### src/rtl/uart_rx_engine.sv
// ---------------------------------------------------------------------------
// UartRxEngine -- UART byte receiver (receive-side partner of uart_engine).
//
// Frame format: idle high, one start bit (low), eight data bits LSB first,
// one stop bit (high). CLKS_PER_BIT sets the bit period in clk cycles; the
// default of 1 matches the TX engine so a direct loopback works.
//
// Ports:
//   clk           in   1  rising-edge clock
//   reset_n       in   1  asynchronous, active-low reset
//   rx_line       in   1  serial input, may be asynchronous to clk
//   rx_data       out  8  last received byte, stable while rx_valid=1
//   rx_valid      out  1  rx_data holds a byte not yet consumed
//   rx_ack        in   1  consumer takes rx_data when rx_valid&rx_ack
//   rx_busy       out  1  receiver is somewhere inside a frame
//   rx_frame_err  out  1  one-cycle pulse: stop bit sampled low
//   rx_overrun    out  1  one-cycle pulse: byte arrived while holding reg full
// ---------------------------------------------------------------------------
module uart_rx_engine #(
    parameter int CLKS_PER_BIT = 1
) (
    input  logic       clk,
    input  logic       reset_n,
    input  logic       rx_line,
    output logic [7:0] rx_data,
    output logic       rx_valid,
    input  logic       rx_ack,
    output logic       rx_busy,
    output logic       rx_frame_err,
    output logic       rx_overrun
);

    // HALF is the sample offset into the start bit; later samples then land
    // one full bit period apart, i.e. near the middle of each bit.
    localparam int HALF = (CLKS_PER_BIT - 1) / 2;
    localparam int TW   = (CLKS_PER_BIT > 1) ? $clog2(CLKS_PER_BIT) : 1;
    localparam logic [TW-1:0] TMR_BIT  = TW'(CLKS_PER_BIT - 1);
    localparam logic [TW-1:0] TMR_HALF = (HALF > 0) ? TW'(HALF - 1) : '0;

    typedef enum logic [2:0] {
        ST_IDLE,
        ST_START,
        ST_DATA,
        ST_STOP,
        ST_BREAK
    } state_t;

    state_t          r_state;
    state_t          w_state_n;
    logic            r_sync1;
    logic            r_sync2;
    logic            w_rx_s;
    logic [TW-1:0]   r_tmr;
    logic [TW-1:0]   w_tmr_n;
    logic [2:0]      r_idx;
    logic [2:0]      w_idx_n;
    logic [7:0]      r_sh;
    logic [7:0]      w_sh_n;
    logic            w_deliver;
    logic            w_ferr;
    logic [7:0]      r_data;
    logic            r_valid;
    logic            r_frame_err;
    logic            r_overrun;

    // Two-flop synchroniser; both flops reset high so a reset never looks
    // like a start bit.
    always_ff @(posedge clk or negedge reset_n) begin
        if (!reset_n) begin
            r_sync1 <= 1'b1;
            r_sync2 <= 1'b1;
        end else begin
            r_sync1 <= rx_line;
            r_sync2 <= r_sync1;
        end
    end

    assign w_rx_s = r_sync2;

    // Frame state register plus the bit timer, bit index and shift register.
    always_ff @(posedge clk or negedge reset_n) begin
        if (!reset_n) begin
            r_state <= ST_IDLE;
            r_tmr   <= '0;
            r_idx   <= 3'd0;
            r_sh    <= 8'h00;
        end else begin
            r_state <= w_state_n;
            r_tmr   <= w_tmr_n;
            r_idx   <= w_idx_n;
            r_sh    <= w_sh_n;
        end
    end

    // Next-state logic. The timer counts down; each state acts when it hits
    // zero. BREAK exists so that a line stuck low after a bad stop bit is not
    // mistaken for a stream of new start bits.
    always_comb begin
        w_state_n = r_state;
        w_tmr_n   = r_tmr;
        w_idx_n   = r_idx;
        w_sh_n    = r_sh;
        w_deliver = 1'b0;
        w_ferr    = 1'b0;
        case (r_state)
            ST_IDLE: begin
                if (!w_rx_s) begin
                    if (HALF == 0) begin
                        w_state_n = ST_DATA;
                        w_tmr_n   = TMR_BIT;
                        w_idx_n   = 3'd0;
                    end else begin
                        w_state_n = ST_START;
                        w_tmr_n   = TMR_HALF;
                    end
                end
            end
            ST_START: begin
                if (r_tmr != '0) begin
                    w_tmr_n = r_tmr - TW'(1);
                end else if (!w_rx_s) begin
                    w_state_n = ST_DATA;
                    w_tmr_n   = TMR_BIT;
                    w_idx_n   = 3'd0;
                end else begin
                    w_state_n = ST_IDLE;
                end
            end
            ST_DATA: begin
                if (r_tmr != '0) begin
                    w_tmr_n = r_tmr - TW'(1);
                end else begin
                    w_sh_n[r_idx] = w_rx_s;
                    w_tmr_n       = TMR_BIT;
                    w_idx_n       = r_idx + 3'd1;
                    if (r_idx == 3'd7) begin
                        w_state_n = ST_STOP;
                    end
                end
            end
            ST_STOP: begin
                if (r_tmr != '0) begin
                    w_tmr_n = r_tmr - TW'(1);
                end else if (w_rx_s) begin
                    w_deliver = 1'b1;
                    w_state_n = ST_IDLE;
                end else begin
                    w_ferr    = 1'b1;
                    w_state_n = ST_BREAK;
                end
            end
            ST_BREAK: begin
                if (w_rx_s) begin
                    w_state_n = ST_IDLE;
                end
            end
            default: begin
                w_state_n = ST_IDLE;
            end
        endcase
    end

    // One-entry holding register. A byte arriving in the same cycle as an
    // ack replaces the consumed one; otherwise a full register keeps the old
    // byte and flags the overrun.
    always_ff @(posedge clk or negedge reset_n) begin
        if (!reset_n) begin
            r_data      <= 8'h00;
            r_valid     <= 1'b0;
            r_frame_err <= 1'b0;
            r_overrun   <= 1'b0;
        end else begin
            r_frame_err <= w_ferr;
            r_overrun   <= 1'b0;
            if (w_deliver) begin
                if (!r_valid || rx_ack) begin
                    r_data  <= r_sh;
                    r_valid <= 1'b1;
                end else begin
                    r_overrun <= 1'b1;
                end
            end else if (r_valid && rx_ack) begin
                r_valid <= 1'b0;
            end
        end
    end

    assign rx_data      = r_data;
    assign rx_valid     = r_valid;
    assign rx_busy      = (r_state != ST_IDLE);
    assign rx_frame_err = r_frame_err;
    assign rx_overrun   = r_overrun;

endmodule

### config.mk
export PLATFORM = ihp-sg13g2
export DESIGN_NAME = uart_rx_engine
export DESIGN_NICKNAME = d
export VERILOG_FILES = /design/src/rtl/uart_rx_engine.sv
export SDC_FILE = /design/constraint.sdc
export NUM_CORES = 1
export LEC_CHECK = 0
export BUFFER_PORTS_ARGS = -buffer_cell sg13g2_buf_2
export CAP_MARGIN = 40
export CORE_ASPECT_RATIO = 1.2
export CORE_MARGIN = 22
export CORE_UTILIZATION = 40
export CTS_BUF_LIST = sg13g2_buf_8
export DETAILED_ROUTE_END_ITERATION = 8
export HOLD_SLACK_MARGIN = 0.02
export PLACE_DENSITY = 0.58
export SLEW_MARGIN = 20
export SYNTH_ARGS = -nofsm -noshare
export SYNTH_HDL_FRONTEND = slang
export SYNTH_SLANG_ARGS = --single-unit
### constraint.sdc
create_clock -name clk -period 1.4 [get_ports clk]
set_input_delay 0.07 -clock clk [delete_from_list [all_inputs] [get_ports clk]]
set_output_delay 0.07 -clock clk [all_outputs]
set_load 0.1 [all_outputs]
* Word level (Yosys, flattened, before mapping)
Cells that the tools add are included.
Word-level totals: bits in latches 0, memories kept 0, input port bits 4, output and inout bits 12, memory bits (writable) 0, ROM bits 0, register bits 28, word-level logic and storage cells 73
Cells by class: divide/modulo/power cells 0, eq/ne operators 12, add/subtract/negate cells 2, muxes and demuxes 30, shift-type cells 0, bitwise gates (word level) 1, multiply operators 0, reduce and logical (&&, ||, !) cells 16, magnitude comparators 2
Operators by type and width (count):
- 3-bit 2-to-1 mux | 10
- 3-bit one-hot mux with 5 select lines | 1
- 1-bit 2-to-1 mux | 14
- 2-bit != test, second input constant | 6
- 3-bit one-hot mux with 3 select lines | 1
- 8-bit bitwise mux | 1
- 2-bit AND reduction | 4
- 3-bit by 2-bit == test with 1-bit output, second input constant | 2
- 3-bit == test, second input constant | 2
- 6-bit AND reduction | 1
- 3-bit nonzero test | 2
- 3-bit by 4-bit < comparator with 1-bit output, second input constant | 1
- 2-bit nonzero test | 2
- 3-bit by 1-bit adder with 3-bit output, second input constant | 1
- 1-bit demux with 3-bit select | 1
- 3-bit by 1-bit == test with 1-bit output, second input constant | 1
- 3-bit by 1-bit >= comparator with 1-bit output, second input constant | 1
- 3-bit zero test | 1
- 3-bit AND reduction | 1
- 3-bit OR reduction | 1
- 1-bit logical AND | 2
- 2-bit 2-to-1 mux | 1
- 2-bit by 1-bit != test with 1-bit output, second input constant | 1
- 1-bit one-hot mux with 2 select lines | 1
- other kinds (4) | 4

* Logic depth before layout (Yosys ltp)
Gate-level depths: netlist of the first run.
depth in word-level cells 5, gate-level depth with buffers 3, gate-level depth less buffers 3

* Least setup slack after synthesis of the first run
Ideal clock, no wire load.
path kind reg2reg, start point reg r_valid (netlist: rx_valid), end point reg r_data[0] (netlist: rx_data[0]), period minus slack after synthesis 1213 ps, stages on the path, launching flop included 4, path slack 187 ps, path buffers 0, setup time 126 ps, data arrival time 1087 ps, path through dfrbpq_1 -> nor2b_1 -> nor4_2 -> mux2_1
On the way: cells in the longest elaborated chain, start to end 3
Ends and longest elaborated chain:
- start, declared | line 62 | logic r_valid;
- start signal, assigned | line 169 | r_valid <= 1'b0;
- start signal, assigned | line 178 | r_valid <= 1'b1;
- start signal, assigned | line 183 | r_valid <= 1'b0;
- 1-bit zero test | line 176 | if (!r_valid || rx_ack) begin
- 1-bit logical OR | line 176
- 2-bit AND reduction (no line)
- end signal, assigned | line 177 | r_data <= r_sh;
- end, declared | line 61 | logic [7:0] r_data;
Every way passes these cells. A chain may end at the register's enable or synchronous reset.

* Final worst setup path of the first run
start point reg r_state[2], end point reg r_data[0] (netlist: rx_data[0])
On the way: cells in the longest elaborated chain, start to end 3
Ends and longest elaborated chain:
- start, declared | line 48 | state_t r_state;
- start signal, assigned | line 88 | r_state <= w_state_n;
- 3-bit by 2-bit == test with 1-bit output | line 105 | case (r_state)
- 1-bit 2-to-1 mux | line 105
- 2-bit AND reduction (no line)
Every way passes these cells.

==> flow_metrics.py, run 1 <==
metrics = {
    "setup_path": {
        "critical_path_peak_fanout": 8,
        "ff2ff_path_depth": 4,
        "r2r_slack_ns": 0.30,
        "worstSetupEndpointType": "flop",
        "slowest_delay_ns": 0.24,
        "crit_start": "r_state[2]$_DFFE_PN0P_",
        "critPathLaunchType": "flop",
        "cp_slowest_cell": "buf_1",
        "critPathCapture": "rx_data[0]$_DFFE_PN0P_",
        "crit_required_ns": 1.43,
        "timing.rr.end": "rx_data[0]$_DFFE_PN0P_",
        "criticalPathCategory": "reg -> reg",
        "worstReg2RegStart": "r_state[2]$_DFFE_PN0P_",
        "worstPathArrival_ns": 1.13,
        "crit_chain": "nand2b_2, nor4_2, buf_1, mux2_1",
    },
    "route": {
        "wl_metal4_um": 36,
        "wl_metal2_um": 1696,
        "via_count": 724,
        "top_layer_used": "Metal4",
        "drtAntennaViolNets": 0,
        "first_pass_iters": 2,
        "totalWireLength_um": 2994,
        "avgViaCountPerCell": 6.351,
        "metal3WireLength_um": 1260,
        "route.detailed.drc": 0,
        "post_drt_wl_per_cell_um": 26.26,
        "drt_iter0_markers": 43,
    },
    "cells_and_area": {
        "post-route-util_pct": 47.59,
        "mostFrequentLayoutCells": "27 x dfrbpq_1, 17 x mux2_1, 15 x buf_2, 8 x inv_1",
        "layout_commonest_cell": "dfrbpq_1",
        "area_growth_pct": 15.04,
        "fill_cells": 283,
        "antennaDiodeCount": 0,
        "drive_gt1_share_pct": 19.30,
        "final_nets": 119,
    },
    "global_routing": {
        "gr-usage-all-layers_pct": 3.481,
        "grt_max_degree": 9,
        "antenna_found_initial": 0,
        "grt_pass1_wl_um": 4838,
        "overflow": 0,
        "grt_pass1_vias": 736,
    },
    "sta": {
        "drv_fanout": 0,
        "finalHoldWorstSlack_ns": 0.1339,
        "clock.fmax_mhz": 908.6,
        "final.min_clock_period_ns": 1.101,
        "tns_ns": 0,
        "report.final.slew_viol_count": 0,
        "fin_crit_sh_pct": 78.62,
        "hold_viol": 0,
        "tightest_slew_ns": 0.3145,
        "setup_ws_ns": 0.2994,
        "setup-violations-final": 0,
        "skew_ns": 0.001847,
        "rsz0062_at_grt": "false",
        "max_slew_margin_pct": 87.46,
    },
    "die": {
        "pin_count": 16,
        "die_w_um": 109.0,
        "die_area_um2": 13290,
        "fp.coreArea_um2": 4899,
        "fp.dieH_um": 122.0,
        "placementRows": 20,
        "start_util_pct": 41.37,
        "tapCellCount": 0,
    },
    "clocking": {
        "numClockSinks": 27,
        "cts_resized": 0,
        "cts_root_buf": "buf_8",
        "h-tree-depth": 2,
        "cts_buffers": 5,
        "cts_tree": "done",
        "cts_buffer_depth": 2,
        "path_clk_slew_ns": 0.03,
        "clock_latency_ns": 0.14,
    },
    "hold_path": {
        "hold_class": "in -> reg",
        "min_from": "rx_ack",
    },
    "flow_run": {
        "cap_viol_max_count": 0,
    },
    "power": {
        "finalPower_mw": 2.864,
        "vdd_ir_drop_max_v": 0.005047,
        "power_density_nw_per_um2": 1229,
        "leakage_nw": 173.6,
    },
    "synthesis": {
        "ys_types": 19,
        "ys_seq_area_share_pct": 65.27,
        "avgSynthCellArea_um2": 23.03,
        "yosys_warnings": 1,
        "synth_seq_cells": 27,
        "syn_nets": 92,
        "syn_inst": 88,
        "synth_area_um2": 2027,
    },
    "place": {
        "io_buffer_count": 15,
        "gp_congestion": 0.4798,
        "dp_hpwl_um": 2258,
        "pre_cts_ws_ns": 0.3004,
    },
    "run_status": {
        "status": "complete, no violations",
    },
}
[worst min-delay path by stage]
| stage | to | slack [ns] | depth (start not counted) |
|---|---|---|---|
| finish | rx_overrun$_DFF_PN0_ | 0.13 | 3 |
| global placement | r_sync1$_DFF_PN1_ | 0.18 | 2 |
| floorplan | r_sync1$_DFF_PN1_ | 0.12 | 1 |
| global route | rx_overrun$_DFF_PN0_ | 0.14 | 3 |
| CTS | r_sync1$_DFF_PN1_ | 0.02 | 2 |
| detailed placement | r_sync1$_DFF_PN1_ | 0.18 | 2 |
[layout make-up]
cell class                      count  area (µm²)  share of cell area [%]
Sequential cell                    27        1323                   56.73
Multi-Input combinational cell     53       658.6                   28.25
Timing Repair Buffer               21       188.7                   8.093
Clock buffer                        5       117.9                   5.058
Inverter                            7       38.10                   1.634
Clock inverter                      1       5.443                  0.2335
[state kept, by name, indices dropped and copies added (netlist names)]
register and flops:
r_idx 3, r_sh 8, r_state 3, r_sync1 1, r_sync2 1, rx_data 8, rx_frame_err 1, rx_overrun 1
rx_valid 1
[through the flow]
stage                     instance area [µm²]  instances
after global placement                   2192        107
after CTS                                2315        113
after floorplan                          2027         88
after detailed placement                 2192        107
after global routing                     2332        114
final                                    2332        114
[synth_stat cells]
cell      count  area, µm²
nand2_1       1      7.258
buf_1         1      7.258
nand2b_2      1      14.52
nand2b_1      4      36.29
nor2b_1       3      27.22
nand4_1       4      43.55
nor2_1        4      29.03
nor4_2        1      21.77
o21ai_1       5      45.36
dfrbpq_1     27       1323
nor3_1        3      27.22
mux2_1       17      308.4
nor4_1        3      32.66
inv_1         7      38.10
and2_1        1      9.072
a22oi_1       1      10.85
a21oi_1       1      9.072
nand3_1       1      9.072
or2_1         3      27.22
[what timing repair did]
item	CTS	global route
endpoints found under the setup margin	0	0
hold buffers	0	1
setup buffers	0	0
endpoints found under the hold margin	0	1
[per-layer routing]
metal   track usage (%)  up-vias
Metal1                -      387
Metal2            9.279      326
Metal3            5.294       11
Metal4                0        0
Metal5                0        -
[kinds of logic (layout without fill, tap and decap cells)]
| kind of cell | Yosys count | after routing | share of synthesized area, % |
|---|---|---|---|
| AO/OA/AOI/OAI | 7 | 7 | 3.221 |
| buffers and inverters | 8 | 34 | 2.238 |
| flip-flops | 27 | 27 | 65.27 |
| multiplexers | 17 | 17 | 15.22 |
| AND/OR/NAND/NOR | 29 | 29 | 14.06 |
[worst max-delay path: cells and delay by family (launching register included)]
| family | cells | cell delay, ns |
|---|---|---|
| flip-flops | 1 | 0.22 |
| AND/OR/NAND/NOR | 2 | 0.31 |
| buffers and inverters | 1 | 0.24 |
| multiplexers | 1 | 0.21 |
[where the power goes]
group          internal, mW  switching, mW
Sequential             1.43          0.119
Clock                 0.266          0.177
Combinational         0.292          0.582
Total                  1.99          0.879
Power figures use the tool's default switching activity.
==> inputs of run 2 (changes only) <==
--- a/config.mk
+++ b/config.mk
@@ -13,7 +13,7 @@
 export CTS_BUF_LIST = sg13g2_buf_8
 export DETAILED_ROUTE_END_ITERATION = 8
 export HOLD_SLACK_MARGIN = 0.02
-export PLACE_DENSITY = 0.58
+export PLACE_DENSITY = 0.6
 export SLEW_MARGIN = 20
 export SYNTH_ARGS = -nofsm -noshare
 export SYNTH_HDL_FRONTEND = slang
==> constraint.sdc (replaced) <==
create_clock -name clk -period 0.9 [get_ports clk]
set_input_delay 0.045 -clock clk [delete_from_list [all_inputs] [get_ports clk]]
set_output_delay 0.045 -clock clk [all_outputs]
set_load 0.1 [all_outputs]
==> run 2 against run 1 <==
Net effect:
- register-to-register slack worse by 0.28 ns
- critical path depth did not move
- non-clock buffer count increased by 16
- count of clock-buffer cells in the layout is the same
- sequential cell count unchanged
- clock power rose by 57%
- core utilization up 3.9 points
- setup slack lost 0.28 ns
- total power is 62% higher
- largest power group unchanged
- highest routed layer unchanged
==> flow_metrics.py, run 2 (synthesized netlist as in run 1, its figures left out) <==
metrics = {
    "run_status": {
        "status": "complete, no violations",
    },
    "place": {
        "pre_cts_ws_ns": -0.05119,
        "dp_cells": 119,
        "gp_congestion": 0.4805,
        "io_buffer_count": 15,
        "dp_hpwl_um": 2421,
    },
    "cells_and_area": {
        "antennaDiodeCount": 0,
        "fill_cells": 275,
        "area_growth_pct": 24.35,
        "multiInputGateArea_um2": 673.1,
        "stdcell_count": 132,
        "post-route-util_pct": 51.44,
        "final_nets": 135,
        "seq_area_um2": 1326,
        "layout_commonest_cell": "dfrbpq_1",
        "mostFrequentLayoutCells": "25 x dfrbpq_1, 17 x mux2_1, 17 x buf_2, 16 x buf_1, 10 x inv_1",
        "drive_gt1_share_pct": 23.48,
    },
    "setup_path": {
        "crit_start": "r_state[2]$_DFFE_PN0P_",
        "critical_path_peak_fanout": 8,
        "critPathLaunchType": "flop",
        "crit_required_ns": 0.93,
        "worstPathArrival_ns": 0.91,
        "worstSetupEndpointType": "flop",
        "worstReg2RegStart": "r_state[2]$_DFFE_PN0P_",
        "criticalPathCategory": "reg -> reg",
    },
    "global_routing": {
        "grt_max_degree": 9,
        "grt_pass1_wl_um": 4888,
        "overflow": 0,
        "antenna_found_initial": 0,
        "grt_pass1_vias": 775,
        "gr-usage-all-layers_pct": 3.544,
    },
    "die": {
        "placementRows": 20,
        "pin_count": 16,
        "tapCellCount": 0,
        "die_w_um": 109.0,
        "die_area_um2": 13290,
        "fp.coreArea_um2": 4899,
        "fp.dieH_um": 122.0,
        "start_util_pct": 41.37,
    },
    "route": {
        "drt_iter0_markers": 60,
        "route.detailed.drc": 0,
        "first_pass_iters": 4,
        "drtAntennaViolNets": 0,
        "avgViaCountPerCell": 5.667,
        "post_drt_wl_per_cell_um": 23.14,
        "totalWireLength_um": 3054,
        "via_count": 748,
    },
    "sta": {
        "tightest_slew_ns": 0.2164,
        "setup-violations-final": 0,
        "hold_viol": 0,
        "final.min_clock_period_ns": 0.8839,
        "tns_ns": 0,
        "drv_fanout": 0,
        "fin_crit_sh_pct": 98.21,
        "setup_ws_ns": 0.01615,
        "max_slew_margin_pct": 91.37,
        "rsz0062_at_grt": "true",
        "report.final.slew_viol_count": 0,
        "clock.fmax_mhz": 1131,
        "skew_ns": 0.003632,
    },
    "power": {
        "finalPower_mw": 4.631,
        "pwr-share-seq_pct": 51.5,
        "clockPowerShare_pct": 15.0,
        "leakage_nw": 164.0,
        "p_int_mw": 3.216,
        "swShare_pct": 30.55,
        "power_density_nw_per_um2": 1838,
        "netSwitchingPower_mw": 1.415,
        "combPwrFrac_pct": 33.5,
        "vdd_ir_drop_max_v": 0.01511,
    },
    "clocking": {
        "path_clk_slew_ns": 0.03,
        "clock_latency_ns": 0.14,
        "h-tree-depth": 2,
        "cts_buffers": 5,
        "cts_root_buf": "buf_8",
        "numClockSinks": 27,
        "cts_buffer_depth": 2,
        "cts_tree": "done",
    },
    "flow_run": {
        "cap_viol_max_count": 0,
    },
    "hold_path": {
        "min_from": "rx_ack",
        "hold_class": "in -> reg",
    },
}
run 2: changes by cell type in the layout (fill, tap and decap cells not counted), moves of 2 or more:
cell / previous run / this run
buf_8: 5 / 7
dfrbpq_2: 0 / 2
buf_1: 5 / 16
dfrbpq_1: 27 / 25
buf_2: 15 / 17
inv_1: 8 / 10
run 2: path summary, 6_finish.rpt:
check	endpoint	slack [ns]	depth (start not counted)
setup / recovery	rx_data[3]$_DFFE_PN0P_	0.02	4
hold / removal	rx_overrun$_DFF_PN0_	0.12	3
setup reg to reg	rx_data[3]$_DFFE_PN0P_	0.02	4
hold reg to reg	r_sync2$_DFF_PN1_	0.20	0
max in group asynchronous	rx_data[6]$_DFFE_PN0P_	0.47	2
min in group asynchronous	rx_valid$_DFFE_PN0P_	0.14	1
run 2: layout make-up:
class / instances / area share [%]
clock inverter: 3 / 0.6479
sequential: 27 / 52.63
clock buffer: 5 / 4.680
inverter: 7 / 1.512
timing repair buffer: 37 / 13.82
multi-input combinational: 53 / 26.71
run 2: through the flow:
stage | hold WS, ns | cell area [µm²]
final | 0.1177 | 2520
after global routing | 0.1204 | 2520
after CTS | 0.1102 | 2504
after detailed placement | 0.1543 | 2312
after global placement | 0.1527 | 2312
after floorplan | 0.09584 | 2032
run 2: critical path: stages (launching register included):
cell and delay (ns):
dfrbpq_2 0.19, nand2b_2 0.16, nor4_2 0.14, buf_8 0.13, mux2_1 0.16
run 2: repair_timing:
action	CTS	global route
resized for setup	4	1
hold endpoints to repair	1	0
endpoints found under the setup margin	5	12
setup buffers	2	2
hold buffers	1	0
pin swaps	0	1
run 2: metal layers:
| layer | wire length, µm | vias up | global-route usage, % | part of all wire [%] |
|---|---|---|---|---|
| Metal3 | 1224 | 8 | 5.241 | 40 |
| Metal5 | 0 | - | 0 | 0 |
| Metal2 | 1799 | 323 | 9.663 | 59 |
| Metal4 | 29 | 0 | 0 | 0.95 |
| Metal1 | - | 417 | - | - |
run 2: power by group through the flow:
stage	Clock (mW)	Combinational, mW	Sequential (mW)
3_3_place_gp	0	1.46	2.40
4_1_cts	0.713	1.55	2.39
5_1_grt	0.758	1.66	2.43
6_report	0.695	1.55	2.38
2_1_floorplan	0	0.617	2.88
3_5_place_dp	0	1.48	2.41
==> inputs of run 3 (changes only) <==
--- a/config.mk
+++ b/config.mk
@@ -5,15 +5,15 @@
 export SDC_FILE = /design/constraint.sdc
 export NUM_CORES = 1
 export LEC_CHECK = 0
-export BUFFER_PORTS_ARGS = -buffer_cell sg13g2_buf_2
 export CAP_MARGIN = 40
 export CORE_ASPECT_RATIO = 1.2
 export CORE_MARGIN = 22
 export CORE_UTILIZATION = 40
 export CTS_BUF_LIST = sg13g2_buf_8
 export DETAILED_ROUTE_END_ITERATION = 8
+export DONT_BUFFER_PORTS = 1
 export HOLD_SLACK_MARGIN = 0.02
-export PLACE_DENSITY = 0.6
+export PLACE_DENSITY = 0.56
 export SLEW_MARGIN = 20
 export SYNTH_ARGS = -nofsm -noshare
 export SYNTH_HDL_FRONTEND = slang
==> run 3 against run 2 <==
Net effect:
- sequential cell count did not move
- register-to-register slack about the same
- sequential power hardly changed
- critical endpoint is now rx_data[6]$_DFFE_PN0P_
- largest cell class unchanged
- fmax down 1.6%
- wire length is 2.4% higher
==> flow_metrics.py, run 3 (synthesized netlist as in run 1, its figures left out) <==
metrics = {
    "die": {
        "die_area_um2": 13290,
        "start_util_pct": 41.37,
        "placementRows": 20,
        "fp.dieH_um": 122.0,
        "die_w_um": 109.0,
        "pin_count": 16,
        "fp.coreArea_um2": 4899,
        "tapCellCount": 0,
    },
    "setup_path": {
        "crit_required_ns": 0.92,
        "crit_chain": "nand2b_2, nor4_2, buf_8, mux2_1",
        "worstSetupEndpointType": "flop",
        "path_buf_inv": 1,
        "critical_path_peak_fanout": 8,
        "worstPathArrival_ns": 0.92,
        "slowest_delay_ns": 0.18,
        "cp_slowest_cell": "dfrbpq_2",
        "cp_top_family": "simple AND/OR/NAND/NOR gates",
        "critPathLaunchType": "flop",
        "criticalPathCategory": "reg -> reg",
    },
    "sta": {
        "fin_crit_sh_pct": 99.81,
        "setup_ws_ns": 0.001733,
        "max_slew_margin_pct": 91.26,
        "drv_fanout": 0,
        "final.min_clock_period_ns": 0.8983,
        "tns_ns": 0,
        "report.final.slew_viol_count": 0,
        "hold_viol": 0,
        "skew_ns": 0.004263,
        "tightest_slew_ns": 0.2191,
        "setup-violations-final": 0,
        "clock.fmax_mhz": 1113,
        "rsz0062_at_grt": "true",
    },
    "power": {
        "clockPowerShare_pct": 15.2,
        "pwr-share-seq_pct": 51.6,
        "combPwrFrac_pct": 33.2,
        "p_int_mw": 3.220,
        "finalPower_mw": 4.648,
        "netSwitchingPower_mw": 1.428,
        "vdd_ir_drop_max_v": 0.01119,
        "swShare_pct": 30.73,
        "power_density_nw_per_um2": 1827,
        "leakage_nw": 161.6,
    },
    "clocking": {
        "numClockSinks": 27,
        "clock_latency_ns": 0.14,
        "path_clk_slew_ns": 0.03,
        "cts_buffer_depth": 2,
        "cts_root_buf": "buf_8",
        "h-tree-depth": 2,
        "cts_tree": "done",
        "cts_buffers": 5,
    },
    "route": {
        "wl_metal4_um": 73,
        "drtAntennaViolNets": 0,
        "metal3WireLength_um": 1340,
        "totalWireLength_um": 3127,
        "first_pass_iters": 4,
        "drt_iter0_markers": 34,
        "route.detailed.drc": 0,
        "wl_metal2_um": 1712,
        "via_count": 750,
        "post_drt_wl_per_cell_um": 24.05,
        "avgViaCountPerCell": 5.769,
    },
    "cells_and_area": {
        "layout_commonest_cell": "dfrbpq_1",
        "final_nets": 133,
        "area_growth_pct": 25.51,
        "fill_cells": 277,
        "antennaDiodeCount": 0,
        "drive_gt1_share_pct": 26.15,
        "mostFrequentLayoutCells": "23 x dfrbpq_1, 17 x mux2_1, 15 x buf_1, 14 x buf_2, 10 x inv_1",
        "finalInstanceArea_um2": 2544,
    },
    "place": {
        "gp_congestion": 0.4776,
        "io_buffer_count": 0,
        "pre_cts_ws_ns": -0.06701,
        "dp_hpwl_um": 2172,
        "placed_area_um2": 2232,
    },
    "run_status": {
        "status": "complete, no violations",
    },
    "global_routing": {
        "antenna_found_initial": 0,
        "gr-usage-all-layers_pct": 3.489,
        "grt_pass1_wl_um": 4831,
        "grt_max_degree": 19,
        "grt_pass1_vias": 750,
        "use_metal4_pct": 0,
        "gr-usage-metal3_pct": 5.400,
        "top_usage_layer": "Metal2",
        "overflow": 0,
        "grt_use_metal2_pct": 9.164,
    },
    "hold_path": {
        "hold_class": "in -> reg",
    },
    "flow_run": {
        "cap_viol_max_count": 0,
    },
}
## run 3: cell types whose count changed in the layout (fill, tap and decap cells not counted), sizes merged
cell / previous run / this run
buf: 41 / 37
dlygate4sd3: 1 / 3
## run 3: what timing repair did
item | in CTS | in global routing
setup buffers | 0 | 5
hold buffers | 3 | 0
endpoints found under the hold margin | 19 | 0
endpoints found under the setup margin | 2 | 24
pin swaps | 0 | 3
gates resized for setup | 2 | 9
gates cloned | 0 | 0
## run 3: layer usage
metal / up-vias / part of all wire, %
Metal5: - / 0
Metal1: 413 / -
Metal3: 15 / 43
Metal2: 322 / 55
Metal4: 0 / 2.3
## run 3: power by group through the flow
stage               logic [mW]  registers [mW]  clock network (mW)
floorplan                0.617            2.88                   0
global placement          1.42            2.41                   0
detailed placement        1.43            2.41                   0
CTS                       1.47            2.40               0.722
global route              1.63            2.45               0.769
finish                    1.54            2.40               0.706
## run 3: path summary, 6_finish.rpt
check	start	endpoint	slack, ns	cells after the start
min in group asynchronous	reset_n	rx_data[3]$_DFFE_PN0P_	0.41	1
worst max-delay path	r_state[2]$_DFFE_PN0P_	rx_data[6]$_DFFE_PN0P_	0.002	4
worst min register to register	r_sync1$_DFF_PN1_	r_sync2$_DFF_PN1_	0.20	0
worst max register to register	r_state[2]$_DFFE_PN0P_	rx_data[6]$_DFFE_PN0P_	0.002	4
max in group asynchronous	reset_n	r_idx[1]$_DFFE_PN0P_	0.08	3
worst min-delay path	rx_ack	rx_overrun$_DFF_PN0_	0.05	2
## run 3: layout make-up
| cell class | instances | area, µm² | share of cell area, % |
|---|---|---|---|
| clock buffer | 5 | 117.9 | 4.636 |
| clock inverter | 3 | 16.33 | 0.6419 |
| inverter | 7 | 38.10 | 1.498 |
| multi-input combinational | 53 | 704.0 | 27.67 |
| sequential | 27 | 1330 | 52.28 |
| timing repair buffer | 35 | 337.5 | 13.27 |
## run 3: metrics by stage
stage | hold WS (ns) | util [%] | cells
finish | 0.04677 | 51.93 | 130
global route | 0.04893 | 51.93 | 130
CTS | 0.04206 | 49.63 | 121
detailed placement | 0.09804 | 45.56 | 110
global placement | 0.09688 | 45.56 | 110
floorplan | 0.09584 | - | 88
## run 3: worst register-to-register path, stage delays in order (launching register included)
cell      delay, ns
dfrbpq_2       0.18
nand2b_2       0.13
nor4_2         0.18
buf_8          0.13
mux2_1         0.16
